--- src/rtl/wb_regfile_if.sv ---
// Write-back / register-file bus: phase-5 controls and data in, decode read
// ports, write-back value, last-write record and retire counter out.
interface wb_regfile_if #(
    parameter int DATA_W = 16,
    parameter int CNT_W  = 16
);
    logic              memtoreg;
    logic              regwrite;
    logic [2:0]        regdst;
    logic [DATA_W-1:0] alu_data;
    logic [DATA_W-1:0] mem_data;
    logic [2:0]        ra_addr;
    logic [2:0]        rb_addr;
    logic [DATA_W-1:0] ra_data;
    logic [DATA_W-1:0] rb_data;
    logic [DATA_W-1:0] wb_data;
    logic              lw_valid;
    logic [2:0]        lw_dst;
    logic [DATA_W-1:0] lw_data;
    logic [CNT_W-1:0]  retire_cnt;

    // Pipeline side: drives phase-5 controls/data and read addresses.
    modport master (
        output memtoreg, regwrite, regdst, alu_data, mem_data, ra_addr, rb_addr,
        input  ra_data, rb_data, wb_data, lw_valid, lw_dst, lw_data, retire_cnt
    );

    // Register-file side.
    modport slave (
        input  memtoreg, regwrite, regdst, alu_data, mem_data, ra_addr, rb_addr,
        output ra_data, rb_data, wb_data, lw_valid, lw_dst, lw_data, retire_cnt
    );
endinterface

--- src/rtl/wb_regfile.sv ---
// Write-back stage: selects the write-back value, commits it into an 8-entry
// register file, serves two bypassed read ports, and keeps a registered
// last-write record plus a wrapping retire counter.
module wb_regfile #(
    parameter int DATA_W = 16,
    parameter int CNT_W  = 16
) (
    input  logic         clk,
    input  logic         rst_n,
    wb_regfile_if.slave  bus
);
    localparam int NREGS = 8;

    logic [DATA_W-1:0] regs_reg [NREGS];
    logic [DATA_W-1:0] wb_next;
    logic              commit;
    logic              lw_valid_reg;
    logic [2:0]        lw_dst_reg;
    logic [DATA_W-1:0] lw_data_reg;
    logic [CNT_W-1:0]  retire_cnt_reg;

    // Write-back mux, valid regardless of regwrite.
    assign wb_next = bus.memtoreg ? bus.mem_data : bus.alu_data;
    // A write only takes effect outside reset; this also gates the bypass.
    assign commit  = rst_n && bus.regwrite;

    // One register per entry; r0 is an ordinary writable register.
    for (genvar gi = 0; gi < NREGS; gi++) begin : g_regs
        // Clear on reset, otherwise load when this entry is the commit target.
        always_ff @(posedge clk) begin
            if (!rst_n) begin
                regs_reg[gi] <= '0;
            end else if (bus.regwrite && (bus.regdst == 3'(gi))) begin
                regs_reg[gi] <= wb_next;
            end
        end
    end

    // Last-write record for the forwarding unit; dst/data hold when idle.
    always_ff @(posedge clk) begin
        if (!rst_n) begin
            lw_valid_reg <= 1'b0;
            lw_dst_reg   <= '0;
            lw_data_reg  <= '0;
        end else begin
            lw_valid_reg <= bus.regwrite;
            if (bus.regwrite) begin
                lw_dst_reg  <= bus.regdst;
                lw_data_reg <= wb_next;
            end
        end
    end

    // Retired-write counter, wraps naturally with no saturation.
    always_ff @(posedge clk) begin
        if (!rst_n) begin
            retire_cnt_reg <= '0;
        end else if (bus.regwrite) begin
            retire_cnt_reg <= retire_cnt_reg + 1'b1;
        end
    end

    assign bus.wb_data    = wb_next;
    // Same-cycle write-through so decode sees the value being committed.
    assign bus.ra_data    = (commit && bus.regdst == bus.ra_addr) ? wb_next : regs_reg[bus.ra_addr];
    assign bus.rb_data    = (commit && bus.regdst == bus.rb_addr) ? wb_next : regs_reg[bus.rb_addr];
    assign bus.lw_valid   = lw_valid_reg;
    assign bus.lw_dst     = lw_dst_reg;
    assign bus.lw_data    = lw_data_reg;
    assign bus.retire_cnt = retire_cnt_reg;
endmodule

--- src/flat_wrapper.sv ---
// flat-port wrapper written by rule: the top's interface ports become plain ports
module wb_regfile_flat 
#(
    parameter int DATA_W = 16,
    parameter int CNT_W  = 16
)
  (clk, rst_n, bus_memtoreg, bus_regwrite, bus_regdst, bus_alu_data, bus_mem_data, bus_ra_addr, bus_rb_addr, bus_ra_data, bus_rb_data, bus_wb_data, bus_lw_valid, bus_lw_dst, bus_lw_data, bus_retire_cnt);
  wb_regfile_if #(.DATA_W(DATA_W), .CNT_W(CNT_W)) bus_i ();
  input  logic clk;
  input  logic rst_n;
  input wire logic [$bits(bus_i.memtoreg)-1:0] bus_memtoreg;
  input wire logic [$bits(bus_i.regwrite)-1:0] bus_regwrite;
  input wire logic [$bits(bus_i.regdst)-1:0] bus_regdst;
  input wire logic [$bits(bus_i.alu_data)-1:0] bus_alu_data;
  input wire logic [$bits(bus_i.mem_data)-1:0] bus_mem_data;
  input wire logic [$bits(bus_i.ra_addr)-1:0] bus_ra_addr;
  input wire logic [$bits(bus_i.rb_addr)-1:0] bus_rb_addr;
  output wire logic [$bits(bus_i.ra_data)-1:0] bus_ra_data;
  output wire logic [$bits(bus_i.rb_data)-1:0] bus_rb_data;
  output wire logic [$bits(bus_i.wb_data)-1:0] bus_wb_data;
  output wire logic [$bits(bus_i.lw_valid)-1:0] bus_lw_valid;
  output wire logic [$bits(bus_i.lw_dst)-1:0] bus_lw_dst;
  output wire logic [$bits(bus_i.lw_data)-1:0] bus_lw_data;
  output wire logic [$bits(bus_i.retire_cnt)-1:0] bus_retire_cnt;
  assign bus_i.memtoreg = bus_memtoreg;
  assign bus_i.regwrite = bus_regwrite;
  assign bus_i.regdst = bus_regdst;
  assign bus_i.alu_data = bus_alu_data;
  assign bus_i.mem_data = bus_mem_data;
  assign bus_i.ra_addr = bus_ra_addr;
  assign bus_i.rb_addr = bus_rb_addr;
  assign bus_ra_data = bus_i.ra_data;
  assign bus_rb_data = bus_i.rb_data;
  assign bus_wb_data = bus_i.wb_data;
  assign bus_lw_valid = bus_i.lw_valid;
  assign bus_lw_dst = bus_i.lw_dst;
  assign bus_lw_data = bus_i.lw_data;
  assign bus_retire_cnt = bus_i.retire_cnt;
  wb_regfile #(.DATA_W(DATA_W), .CNT_W(CNT_W)) u_core (.clk(clk), .rst_n(rst_n), .bus(bus_i));
endmodule
--- config.mk ---
export PLATFORM = ihp-sg13g2
export DESIGN_NAME = wb_regfile_flat
export DESIGN_NICKNAME = d
export VERILOG_FILES = /design/src/rtl/wb_regfile_if.sv /design/src/rtl/wb_regfile.sv /design/src/flat_wrapper.sv
export SDC_FILE = /design/constraint.sdc
export NUM_CORES = 1
export LEC_CHECK = 0
export BUFFER_PORTS_ARGS = -buffer_cell sg13g2_buf_1
export CORE_UTILIZATION = 35
export CTS_CLUSTER_DIAMETER = 50
export CTS_CLUSTER_SIZE = 6
export DETAILED_ROUTE_END_ITERATION = 10
export HOLD_SLACK_MARGIN = 0.06
export PLACE_DENSITY = 0.56
export SLEW_MARGIN = 10
export SYNTH_ARGS = -nofsm -noshare
export SYNTH_HDL_FRONTEND = slang
export SYNTH_SLANG_ARGS = --single-unit
--- constraint.sdc ---
create_clock -name clk -period 1.6 [get_ports clk]
set_input_delay 0.32 -clock clk [delete_from_list [all_inputs] [get_ports clk]]
set_output_delay 0.32 -clock clk [all_outputs]
set_load 0.03 [all_outputs]
==> reports/metrics.cfg, run 1 <==
[clock_network]
cts_hold_buf = 0
cts.sinks = 164
cts_root_buf = buf_8
clock_latency_ns = 0.37
cts_buffer_depth = 3
cts-htree-levels = 5
cts_inserted_buffers = 49
clk_pin_slew_worst_paths_ns = 0.03
cts_tree = built

[floorplanning]
start_util = 0.355
die_area_um2 = 65800
core_um2 = 48400
fp.dieW_um = 257
die_h_um = 257
num_rows = 58
tap-cell-count = 0
io_pins = 129

[layout]
nets = 1397
finish.utilization = 0.458
fin_area_um2 = 22200
largest_register_ffs = 128
diodes = 0
fill_cells = 2886
drive_gt1_frac = 0.165
area_delta_synth_final_pct = 29.1

[grt]
antenna_found_initial = 0
grt_overflow = 0
grt_pass1_wl_mm = 58.4
grt_start_max_net_pins = 17
grt_usage = 0.0782
grt_pass1_vias = 8277

[sta]
setup_violations = 0
fmax_mhz = 645
fin_skew_ns = 0.00640
hold_viol = 0
report.final.slew_viol_count = 0
worst-slew-pin-transition_ns = 0.321
fin_crit_sh = 0.969
hold_ws_ns = 0.277
drv_fanout = 1
final.setup.worst_slack_ns = 0.0497
period_needed_ns = 1.55
fin_tns_setup_ns = 0
relSlewSlack = 0.872

[setup_path]
cp.arrival_ns = 1.23
endpoint = bus_ra_data[1]
endpoint_kind = output pin
setup.worst_path.start = bus_ra_addr[2]
path_depth = 10
cp_top_family = buffers and inverters
worstReg2RegEnd = u_core.bus.retire_cnt[13]
r2r-start = u_core.bus.retire_cnt[6]
cp_cell_sequence = buf_2 > buf_8 > xor2_1 > nor4_2 > buf_2 > buf_8 > buf_8 > nor2_1 > a21oi_1 > buf_2
startpoint_type = primary input
crit_fanout = 8
crit_type = primary input to output pin
required_ns = 1.28
worst-path-buf-inv = 6
r2r_cells = 4
critPathMaxStageDelay_ns = 0.14
ff2ff_setup_slack_ns = 0.44
critPathSlowestCell = buf_2

[synth]
synth.avg_cell_area_um2 = 18.7
syn_inst = 920
synth_warnings = 1
netlist_area_um2 = 17200
ys_ff_latch = 164
yosysSeqAreaShare = 0.468
synthDistinctLibCells = 31

[run]
cap_violations = 0

[routing]
vias = 7631
drc_errors = 0
drtIter0Drc = 396
first_pass_iters = 4
wl_mm = 38.8
antenna_left = 0
vias_per_cell = 5.64
post_drt_wl_per_cell_um = 28.6

[placement]
io_buffer_count = 128
pre_cts_ws_ns = -0.126
gp_congestion = 0.511
place_hpwl_mm = 31.1
dpl_cell_area_um2 = 20200

[power_and_ir_drop]
power_leakage_nw = 1770
power_frac_comb = 0.091
clockPowerShare = 0.393
ir_drop_mv = 8.11
p_int_w = 0.00911
p_seq_frac = 0.516
powerDensity_nw_per_um2 = 501
swShare = 0.179
p_switching_w = 0.00199

[min_path]
hp-class = primary input to register

[outcome]
status = finished with violations
violations = fanout limit

-- placed cells by master (no fill, tap or decap) --
master    synthesis  routed
buf_8             9      66
buf_1            43     204
xor2_1           11      11
nor3_2            3       3
xnor2_1           8       8
tiehi             1     164
nand2_1         137     137
nor4_2            5       5
and3_1            1       1
a21oi_1          37      28
nand2b_1          5       5
and2_1            4       4
nor4_1            2       2
dfrbpq_1        164     164
inv_1            19      23
or3_1             1       1
a21oi_2          30      39
buf_2            25      51
mux4_1           64      64
nand3_1          69      69
nor2b_1          32      32
nand2_2           1       1
mux2_1           35      35
and4_1            1       1
nor3_1            1       1
buf_4            11      14
o21ai_1         128     128
nor2_1           51      41
nand4_1           5       5
nor2_2           14      24
or2_1             3       3
buf_16            0      20
-- routing by layer --
metal,GRT usage,wire [µm],vias to the layer above
Metal5,0,0,-
Metal4,0.000329,420,0
Metal3,0.150,20400,60
Metal2,0.162,17900,3422
Metal1,-,-,4149
-- cell families after synthesis --
kind of cell	Yosys count	share of synthesized area
and+or+nand+nor	335	0.165
muxes	99	0.179
other	1	0.000423
DFF	164	0.468
AOI/OAI and AO/OA	195	0.113
xor gates and xnor gates	19	0.0161
buffers and inverters	107	0.0591
-- Yosys cell counts (all sizes together) --
master,count,area [µm²]
nor4,7,131
o21ai,128,1160
xor2,11,160
or2,3,27.2
a21oi,67,771
nand2b,5,45.4
dfrbpq,164,8030
nor2b,32,290
nor2,65,523
xnor2,8,116
nand4,5,54.4
tiehi,1,7.26
nand3,69,626
and4,1,14.5
inv,19,103
mux2,35,635
nor3,4,58.1
and2,4,36.3
mux4,64,2440
and3,1,12.7
nand2,138,1010
buf,88,911
or3,1,12.7
-- stage by stage --
stage / instances / power, W
5_1_grt: 1354 / 0.0114
3_5_place_dp: 1296 / 0.00674
2_1_floorplan: 1083 / 0.00643
6_report: 1354 / 0.0111
3_3_place_gp: 1296 / 0.00674
4_1_cts: 1353 / 0.0111
-- repair_timing --
item,CTS,global route
endpoints found under the setup margin,32,30
pin swaps,2,3
setup buffers,4,2
gates resized for setup,35,48
-- how the worst min path moves through the flow --
stage	end	cells past startpoint	start	slack, ns
after floorplan	u_core.regs_reg[4][0]	2	u_core.regs_reg[4][0]	0.28
after global placement	u_core.bus.lw_dst[2]	2	u_core.bus.lw_dst[2]	0.29
after detailed placement	u_core.bus.lw_dst[2]	2	u_core.bus.lw_dst[2]	0.30
after CTS	u_core.regs_reg[4][14]	3	bus_mem_data[14]	0.25
after global routing	u_core.regs_reg[4][14]	3	bus_mem_data[14]	0.26
final	u_core.bus.lw_dst[2]	4	bus_regwrite	0.28
-- area by class of cell --
class	instances	area [µm²]	share of cell area
Sequential cell	164	8030	0.363
Inverter	19	103	0.00467
Timing Repair Buffer	306	3110	0.140
Multi-Input combinational cell	648	8200	0.370
Clock buffer	49	1500	0.0679
Clock inverter	4	21.8	0.000982
Tie cell	164	1190	0.0537
-- worst reg2reg max path, delay by kind of cell (launching register included) --
kind | cells | stage delay [ns]
mux | 1 | 0.15
simple gates | 3 | 0.65
flops | 1 | 0.24
-- power by group through the flow --
stage,registers [W],clock network (W),logic (W)
3_5_place_dp,0.00577,0,0.000969
2_1_floorplan,0.00578,0,0.000642
5_1_grt,0.00573,0.00461,0.00109
6_report,0.00573,0.00437,0.00101
4_1_cts,0.00573,0.00443,0.000986
3_3_place_gp,0.00577,0,0.000965
No activity file was read; power rests on OpenSTA's default activity.
==> inputs of run 2 (changes only) <==
CELL_PAD_IN_SITES_DETAIL_PLACEMENT = 1   (was unset)
CELL_PAD_IN_SITES_GLOBAL_PLACEMENT = 1   (was unset)
PLACE_DENSITY = 0.66   (was 0.56)
TNS_END_PERCENT = 30   (was unset)
==> run 2 against run 1 <==
The run still ends with fanout limit unresolved; global-route usage increased by 0.57 points; clock power about the same; sequential power about the same; worst hold slack better by 0.028 ns; first-iteration DRC count fell by 35%; critical path type unchanged; largest cell class unchanged.
==> reports/metrics.cfg, run 2 (synthesis gave the netlist of run 1 again) <==
[clock_network]
cts_buffer_depth = 3  ; unchanged
cts.sinks = 164  ; unchanged
cts_hold_buf = 0  ; unchanged
clock_latency_ns = 0.37  ; about the same
cts_root_buf = buf_8  ; unchanged
clk_pin_slew_worst_paths_ns = 0.03  ; about the same
cts-htree-levels = 5  ; unchanged
cts_inserted_buffers = 49  ; unchanged
cts_tree = built  ; unchanged

[layout]
final_common_cell = buf_1  ; unchanged
diodes = 0  ; unchanged
drive_gt1_frac = 0.183  ; was 0.165
largest_register_ffs = 128  ; unchanged
final_cells = 1363  ; was 1354
area_delta_synth_final_pct = 31.0  ; was 29.1%
layout_common_cells = buf_1 (197), tiehi (164), dfrbpq_1 (159)  ; was buf_1 (204), dfrbpq_1 (164), tiehi (164)
finish.utilization = 0.465  ; was 0.458
nets = 1406  ; was 1397

[floorplanning]
core_um2 = 48400  ; unchanged
fp.dieW_um = 257  ; unchanged
start_util = 0.355  ; unchanged
tap-cell-count = 0  ; unchanged
num_rows = 58  ; unchanged
die_h_um = 257  ; unchanged
io_pins = 129  ; unchanged
die_area_um2 = 65800  ; unchanged

[min_path]
hp-class = primary input to register  ; unchanged
hp-start = bus_mem_data[9]  ; was bus_regwrite
hold_path_depth = 3  ; was 4
hold_end = u_core.regs_reg[7][9]  ; was u_core.bus.lw_dst[2]

[routing]
post_drt_wl_per_cell_um = 30.5  ; was 28.6 µm
antenna_left = 0  ; unchanged
vias_per_cell = 5.62  ; was 5.64
metal3_length_mm = 20.8  ; was 20.4 mm
first_pass_iters = 4  ; unchanged
drc_errors = 0  ; unchanged
drtIter0Drc = 259  ; was 396
vias = 7665  ; was 7631
wl_mm = 41.6  ; was 38.8 mm
wl_metal2_mm = 20.5  ; was 17.9 mm
wl_metal4_um = 229  ; was 420 µm

[outcome]
status = finished with violations  ; unchanged
violations = fanout limit  ; unchanged

[power_and_ir_drop]
power_w = 0.0112  ; was 0.0111 W
power_leakage_nw = 1640  ; was 1770 nW
powerDensity_nw_per_um2 = 496  ; was 501 nW/µm²
ir_drop_mv = 10.1  ; was 8.11 mV

[grt]
grt_usage = 0.0840  ; was 0.0782
grt_pass1_vias = 8523  ; was 8277
antenna_found_initial = 0  ; unchanged
grt_overflow = 0  ; unchanged
grt_pass1_wl_mm = 62.7  ; was 58.4 mm
grt_start_max_net_pins = 17  ; unchanged

[setup_path]
endpoint_kind = output pin  ; unchanged
cp.arrival_ns = 1.27  ; was 1.23 ns
crit_type = primary input to output pin  ; unchanged
r2r_cells = 5  ; was 4
worstReg2RegEnd = u_core.bus.retire_cnt[15]  ; was u_core.bus.retire_cnt[13]
r2r-start = u_core.bus.retire_cnt[0]  ; was u_core.bus.retire_cnt[6]
startpoint_type = primary input  ; unchanged
required_ns = 1.28  ; about the same
crit_fanout = 8  ; unchanged
ff2ff_setup_slack_ns = 0.41  ; was 0.44 ns

[sta]
fin_skew_ns = 0.00530  ; was 0.00640 ns
drv_fanout = 1  ; unchanged
relSlewSlack = 0.871  ; was 0.872
fin_crit_sh = 0.995  ; was 0.969
hold_ws_ns = 0.306  ; was 0.277 ns
report.final.slew_viol_count = 0  ; unchanged
setup_violations = 0  ; unchanged
fmax_mhz = 628  ; was 645 MHz
worst-slew-pin-transition_ns = 0.323  ; was 0.321 ns
hold_viol = 0  ; unchanged
final.setup.worst_slack_ns = 0.00720  ; was 0.0497 ns
period_needed_ns = 1.59  ; was 1.55 ns

[placement]
place_hpwl_mm = 33.2  ; was 31.1 mm
dp.cells = 1301  ; was 1296
pre_cts_ws_ns = -0.181  ; was -0.126 ns
gp_congestion = 0.509  ; was 0.511
io_buffer_count = 128  ; unchanged

[run]
cap_violations = 0  ; unchanged

-- run 2: changes by cell type in the layout (fill, tap and decap cells not counted), moves of 2 or more --
cell	previous run	this run
a21oi_2	39	41
buf_16	20	25
nor2_1	41	39
nor2_2	24	26
dfrbpq_2	0	5
buf_4	14	21
buf_2	51	56
buf_1	204	197
dfrbpq_1	164	159
a21oi_1	28	26
-- run 2: what timing repair did --
action | CTS | global route
endpoints found under the setup margin | 33 | 33
pin swaps | 2 | 5
setup buffers | 5 | 5
gates resized for setup | 66 | 39
-- run 2: area by class of cell --
type,count,area [µm²]
Sequential cell,164,8040
Multi-Input combinational cell,648,8220
Clock inverter,4,21.8
Fill cell,3255,25900
Clock buffer,49,1500
Tie cell,164,1190
Inverter,19,105
Timing Repair Buffer,315,3410
-- run 2: metal layers --
| metal | vias to the layer above | share of wire | global-route usage |
|---|---|---|---|
| Metal1 | 4156 | - | - |
| Metal2 | 3460 | 0.49 | 0.184 |
| Metal5 | - | 0.00014 | 0 |
| Metal3 | 47 | 0.50 | 0.154 |
| Metal4 | 2 | 0.0055 | 0 |
-- run 2: worst max-delay path by stage --
| stage | from | endpoint | slack, ns |
|---|---|---|---|
| after global placement | bus_regdst[1] | bus_ra_data[10] | -0.11 |
| after floorplan | bus_ra_addr[1] | bus_ra_data[11] | 0.08 |
| after CTS | bus_rb_addr[2] | bus_rb_data[4] | -0.003 |
| after detailed placement | bus_ra_addr[0] | bus_ra_data[4] | -0.18 |
| final | bus_regdst[0] | bus_rb_data[0] | 0.007 |
| after global routing | bus_regdst[0] | bus_rb_data[0] | -0.05 |
-- run 2: power breakdown --
part,internal [W],switching [W],total [W]
logic,0.000484,0.000561,0.00105
clock network,0.00297,0.00141,0.00438
registers,0.00568,0.0000525,0.00573
-- run 2: critical path: stages --
cell	delay [ns]
buf_4	0.07
buf_1	0.08
xor2_1	0.12
nor4_2	0.19
buf_8	0.14
buf_16	0.08
buf_8	0.07
a21oi_2	0.06
buf_2	0.12
-- run 2: per-stage QoR --
stage | instance area (µm²) | setup TNS, ns
floorplan | 18400 | 0
detailed placement | 20400 | -3.69
global placement | 20400 | -2.47
finish | 22500 | 0
CTS | 22200 | -0.00277
global route | 22500 | -0.526
==> inputs of run 3 (changes only) <==
REMOVE_ABC_BUFFERS = 1   (was unset)
==> run 3 against run 2 <==
The flow still finishes with violations (fanout limit); largest power group unchanged; sequential power about the same; critical path type unchanged; clock power about the same; clock skew decreased by 0.0012 ns; combinational power about the same; die area unchanged; non-clock buffer count decreased by 17; worst hold slack got worse by 0.021 ns; clock-buffer cell count unchanged; sequential share of layout area increased by 0.10 points; largest cell class unchanged; sequential cell count unchanged.
==> reports/metrics.cfg, run 3 (synthesis gave the netlist of run 1 again) <==
[outcome]
status = finished with violations  ; unchanged
violations = fanout limit  ; unchanged

[placement]
io_buffer_count = 128  ; unchanged
gp_congestion = 0.510  ; was 0.509
place_hpwl_mm = 32.5  ; was 33.2 mm
dp.cells = 1284  ; was 1301

[grt]
grt_usage = 0.0854  ; was 0.0840
grt_pass1_vias = 8362  ; was 8523
grt_overflow = 0  ; unchanged
grt_pass1_wl_mm = 63.4  ; was 62.7 mm
antenna_found_initial = 0  ; unchanged
grt_start_max_net_pins = 17  ; unchanged

[setup_path]
ff2ff_setup_slack_ns = 0.47  ; was 0.41 ns
crit_type = primary input to output pin  ; unchanged
cp_top_family = buffers and inverters  ; unchanged
endpoint_kind = output pin  ; unchanged
worst-path-buf-inv = 5  ; was 6
critPathMaxStageDelay_ns = 0.23  ; was 0.19 ns
critPathSlowestCell = mux4_1  ; was nor4_2
required_ns = 1.28  ; about the same
cp_common_cell = buf_16  ; was buf_8
startpoint_type = primary input  ; unchanged
cp_cell_sequence = buf_16 > buf_16 > buf_1 > buf_8 > mux4_1 > mux2_1 > nor2_1 > a21oi_1 > buf_2  ; was buf_4 > buf_1 > xor2_1 > nor4_2 > buf_8 > buf_16 > buf_8 > a21oi_2 > buf_2
crit_fanout = 6  ; was 8
cp.arrival_ns = 1.28  ; was 1.27 ns

[sta]
rsz0062_at_grt = yes
hold_viol = 0  ; unchanged
drv_fanout = 1  ; unchanged
fin_tns_setup_ns = 0  ; unchanged
fmax_mhz = 626  ; was 628 MHz
fin_skew_ns = 0.00408  ; was 0.00530 ns
worst-slew-pin-transition_ns = 0.325  ; was 0.323 ns
setup_violations = 0  ; unchanged
report.final.slew_viol_count = 0  ; unchanged
period_needed_ns = 1.60  ; was 1.59 ns
relSlewSlack = 0.870  ; was 0.871
fin_crit_sh = 0.999  ; was 0.995
hold_ws_ns = 0.284  ; was 0.306 ns

[power_and_ir_drop]
power_frac_comb = 0.094  ; about the same
power_w = 0.0112  ; about the same
power_leakage_nw = 1660  ; was 1640 nW
powerDensity_nw_per_um2 = 500  ; was 496 nW/µm²
p_seq_frac = 0.511  ; was 0.514
p_int_w = 0.00914  ; about the same
swShare = 0.183  ; was 0.181
p_switching_w = 0.00205  ; was 0.00202 W
ir_drop_mv = 8.80  ; was 10.1 mV
clockPowerShare = 0.394  ; was 0.393

[run]
cap_violations = 0  ; unchanged

[routing]
post_drt_wl_per_cell_um = 31.5  ; was 30.5 µm
drc_errors = 0  ; unchanged
metal3_length_mm = 19.1  ; was 20.8 mm
vias = 7759  ; was 7665
drtIter0Drc = 307  ; was 259
routed.top_layer = Metal5  ; unchanged
first_pass_iters = 4  ; unchanged
wl_metal4_um = 440  ; was 229 µm
antenna_left = 0  ; unchanged
wl_metal2_mm = 22.9  ; was 20.5 mm
vias_per_cell = 5.76  ; was 5.62
wl_mm = 42.4  ; was 41.6 mm

[floorplanning]
num_rows = 58  ; unchanged
tap-cell-count = 0  ; unchanged
die_area_um2 = 65800  ; unchanged
fp.dieW_um = 257  ; unchanged
start_util = 0.355  ; unchanged
core_um2 = 48400  ; unchanged
die_h_um = 257  ; unchanged
io_pins = 129  ; unchanged

[layout]
nets = 1389  ; was 1406
final_cells = 1346  ; was 1363
area_delta_synth_final_pct = 30.4  ; was 31.0%
diodes = 0  ; unchanged
largest_register_ffs = 128  ; unchanged
layout_common_cells = buf_1 (170), dfrbpq_1 (164), tiehi (164)  ; was buf_1 (197), tiehi (164), dfrbpq_1 (159)
drive_gt1_frac = 0.175  ; was 0.183
finish.utilization = 0.463  ; was 0.465
final_common_cell = buf_1  ; unchanged
fill_cells = 3216  ; was 3255

[clock_network]
cts_buffer_depth = 3  ; unchanged
cts.sinks = 164  ; unchanged
cts_tree = built  ; unchanged
clock_latency_ns = 0.37  ; about the same
cts_hold_buf = 0  ; unchanged
cts_inserted_buffers = 49  ; unchanged
clk_pin_slew_worst_paths_ns = 0.03  ; about the same
cts_root_buf = buf_8  ; unchanged
cts-htree-levels = 5  ; unchanged

[min_path]
hp-class = primary input to register  ; unchanged

-- run 3: cell types whose count changed in the layout (fill, tap and decap cells not counted), moves of 5 or more --
cell | before | now
buf_4 | 21 | 11
dfrbpq_1 | 159 | 164
buf_1 | 197 | 170
nor2_2 | 26 | 15
nor2_1 | 39 | 50
a21oi_1 | 26 | 33
a21oi_2 | 41 | 34
buf_8 | 65 | 71
buf_2 | 56 | 68
dfrbpq_2 | 5 | 0
-- run 3: metrics by stage --
stage | setup WS, ns | cell area (µm²)
floorplan | -0.901 | 17400
global placement | -0.161 | 20200
detailed placement | -0.184 | 20200
CTS | -0.0174 | 22000
global route | -0.0694 | 22400
finish | 0.00214 | 22400
-- run 3: cell type report --
| cell class | instances | area (µm²) | share of cell area |
|---|---|---|---|
| multi-input cells | 648 | 8140 | 0.363 |
| flip-flops and latches | 164 | 8030 | 0.359 |
| repair buffers | 298 | 3410 | 0.152 |
| clock buffers | 49 | 1500 | 0.0671 |
| tie cells | 164 | 1190 | 0.0531 |
| inverters | 19 | 103 | 0.00462 |
| clock inverters | 4 | 21.8 | 0.000972 |
-- run 3: what timing repair did --
action                     CTS  global route
gates resized for setup     56            44
setup endpoints to repair   33            33
cloned                       0             0
setup buffers                5             5
pin swaps                    4             7
-- run 3: worst paths after layout --
check             cells after the start                     start                        end
setup / recovery                      9            bus_rb_addr[2]            bus_rb_data[15]
hold / removal                        4             bus_regdst[1]       u_core.bus.lw_dst[1]
setup reg to reg                      4  u_core.bus.retire_cnt[6]  u_core.bus.retire_cnt[13]
hold reg to reg                       2    u_core.regs_reg[5][13]     u_core.regs_reg[5][13]
-- run 3: power groups by stage --
stage	logic, W	registers (W)	clock network [W]
floorplan	0.000493	0.00578	0
global placement	0.000983	0.00577	0
detailed placement	0.000991	0.00577	0
CTS	0.00102	0.00572	0.00445
global route	0.00114	0.00573	0.00465
finish	0.00106	0.00572	0.00441
-- run 3: routing by layer --
layer / up-vias / track usage
Metal5: - / 0
Metal4: 4 / 0
Metal3: 73 / 0.139
Metal2: 3548 / 0.210
Metal1: 4134 / -
-- run 3: tightest hold or removal path, delay by kind of cell --
family | cells | cell delay [ns]
simple gates | 1 | 0.06
compound gates | 1 | 0.05
buf+inv | 2 | 0.19
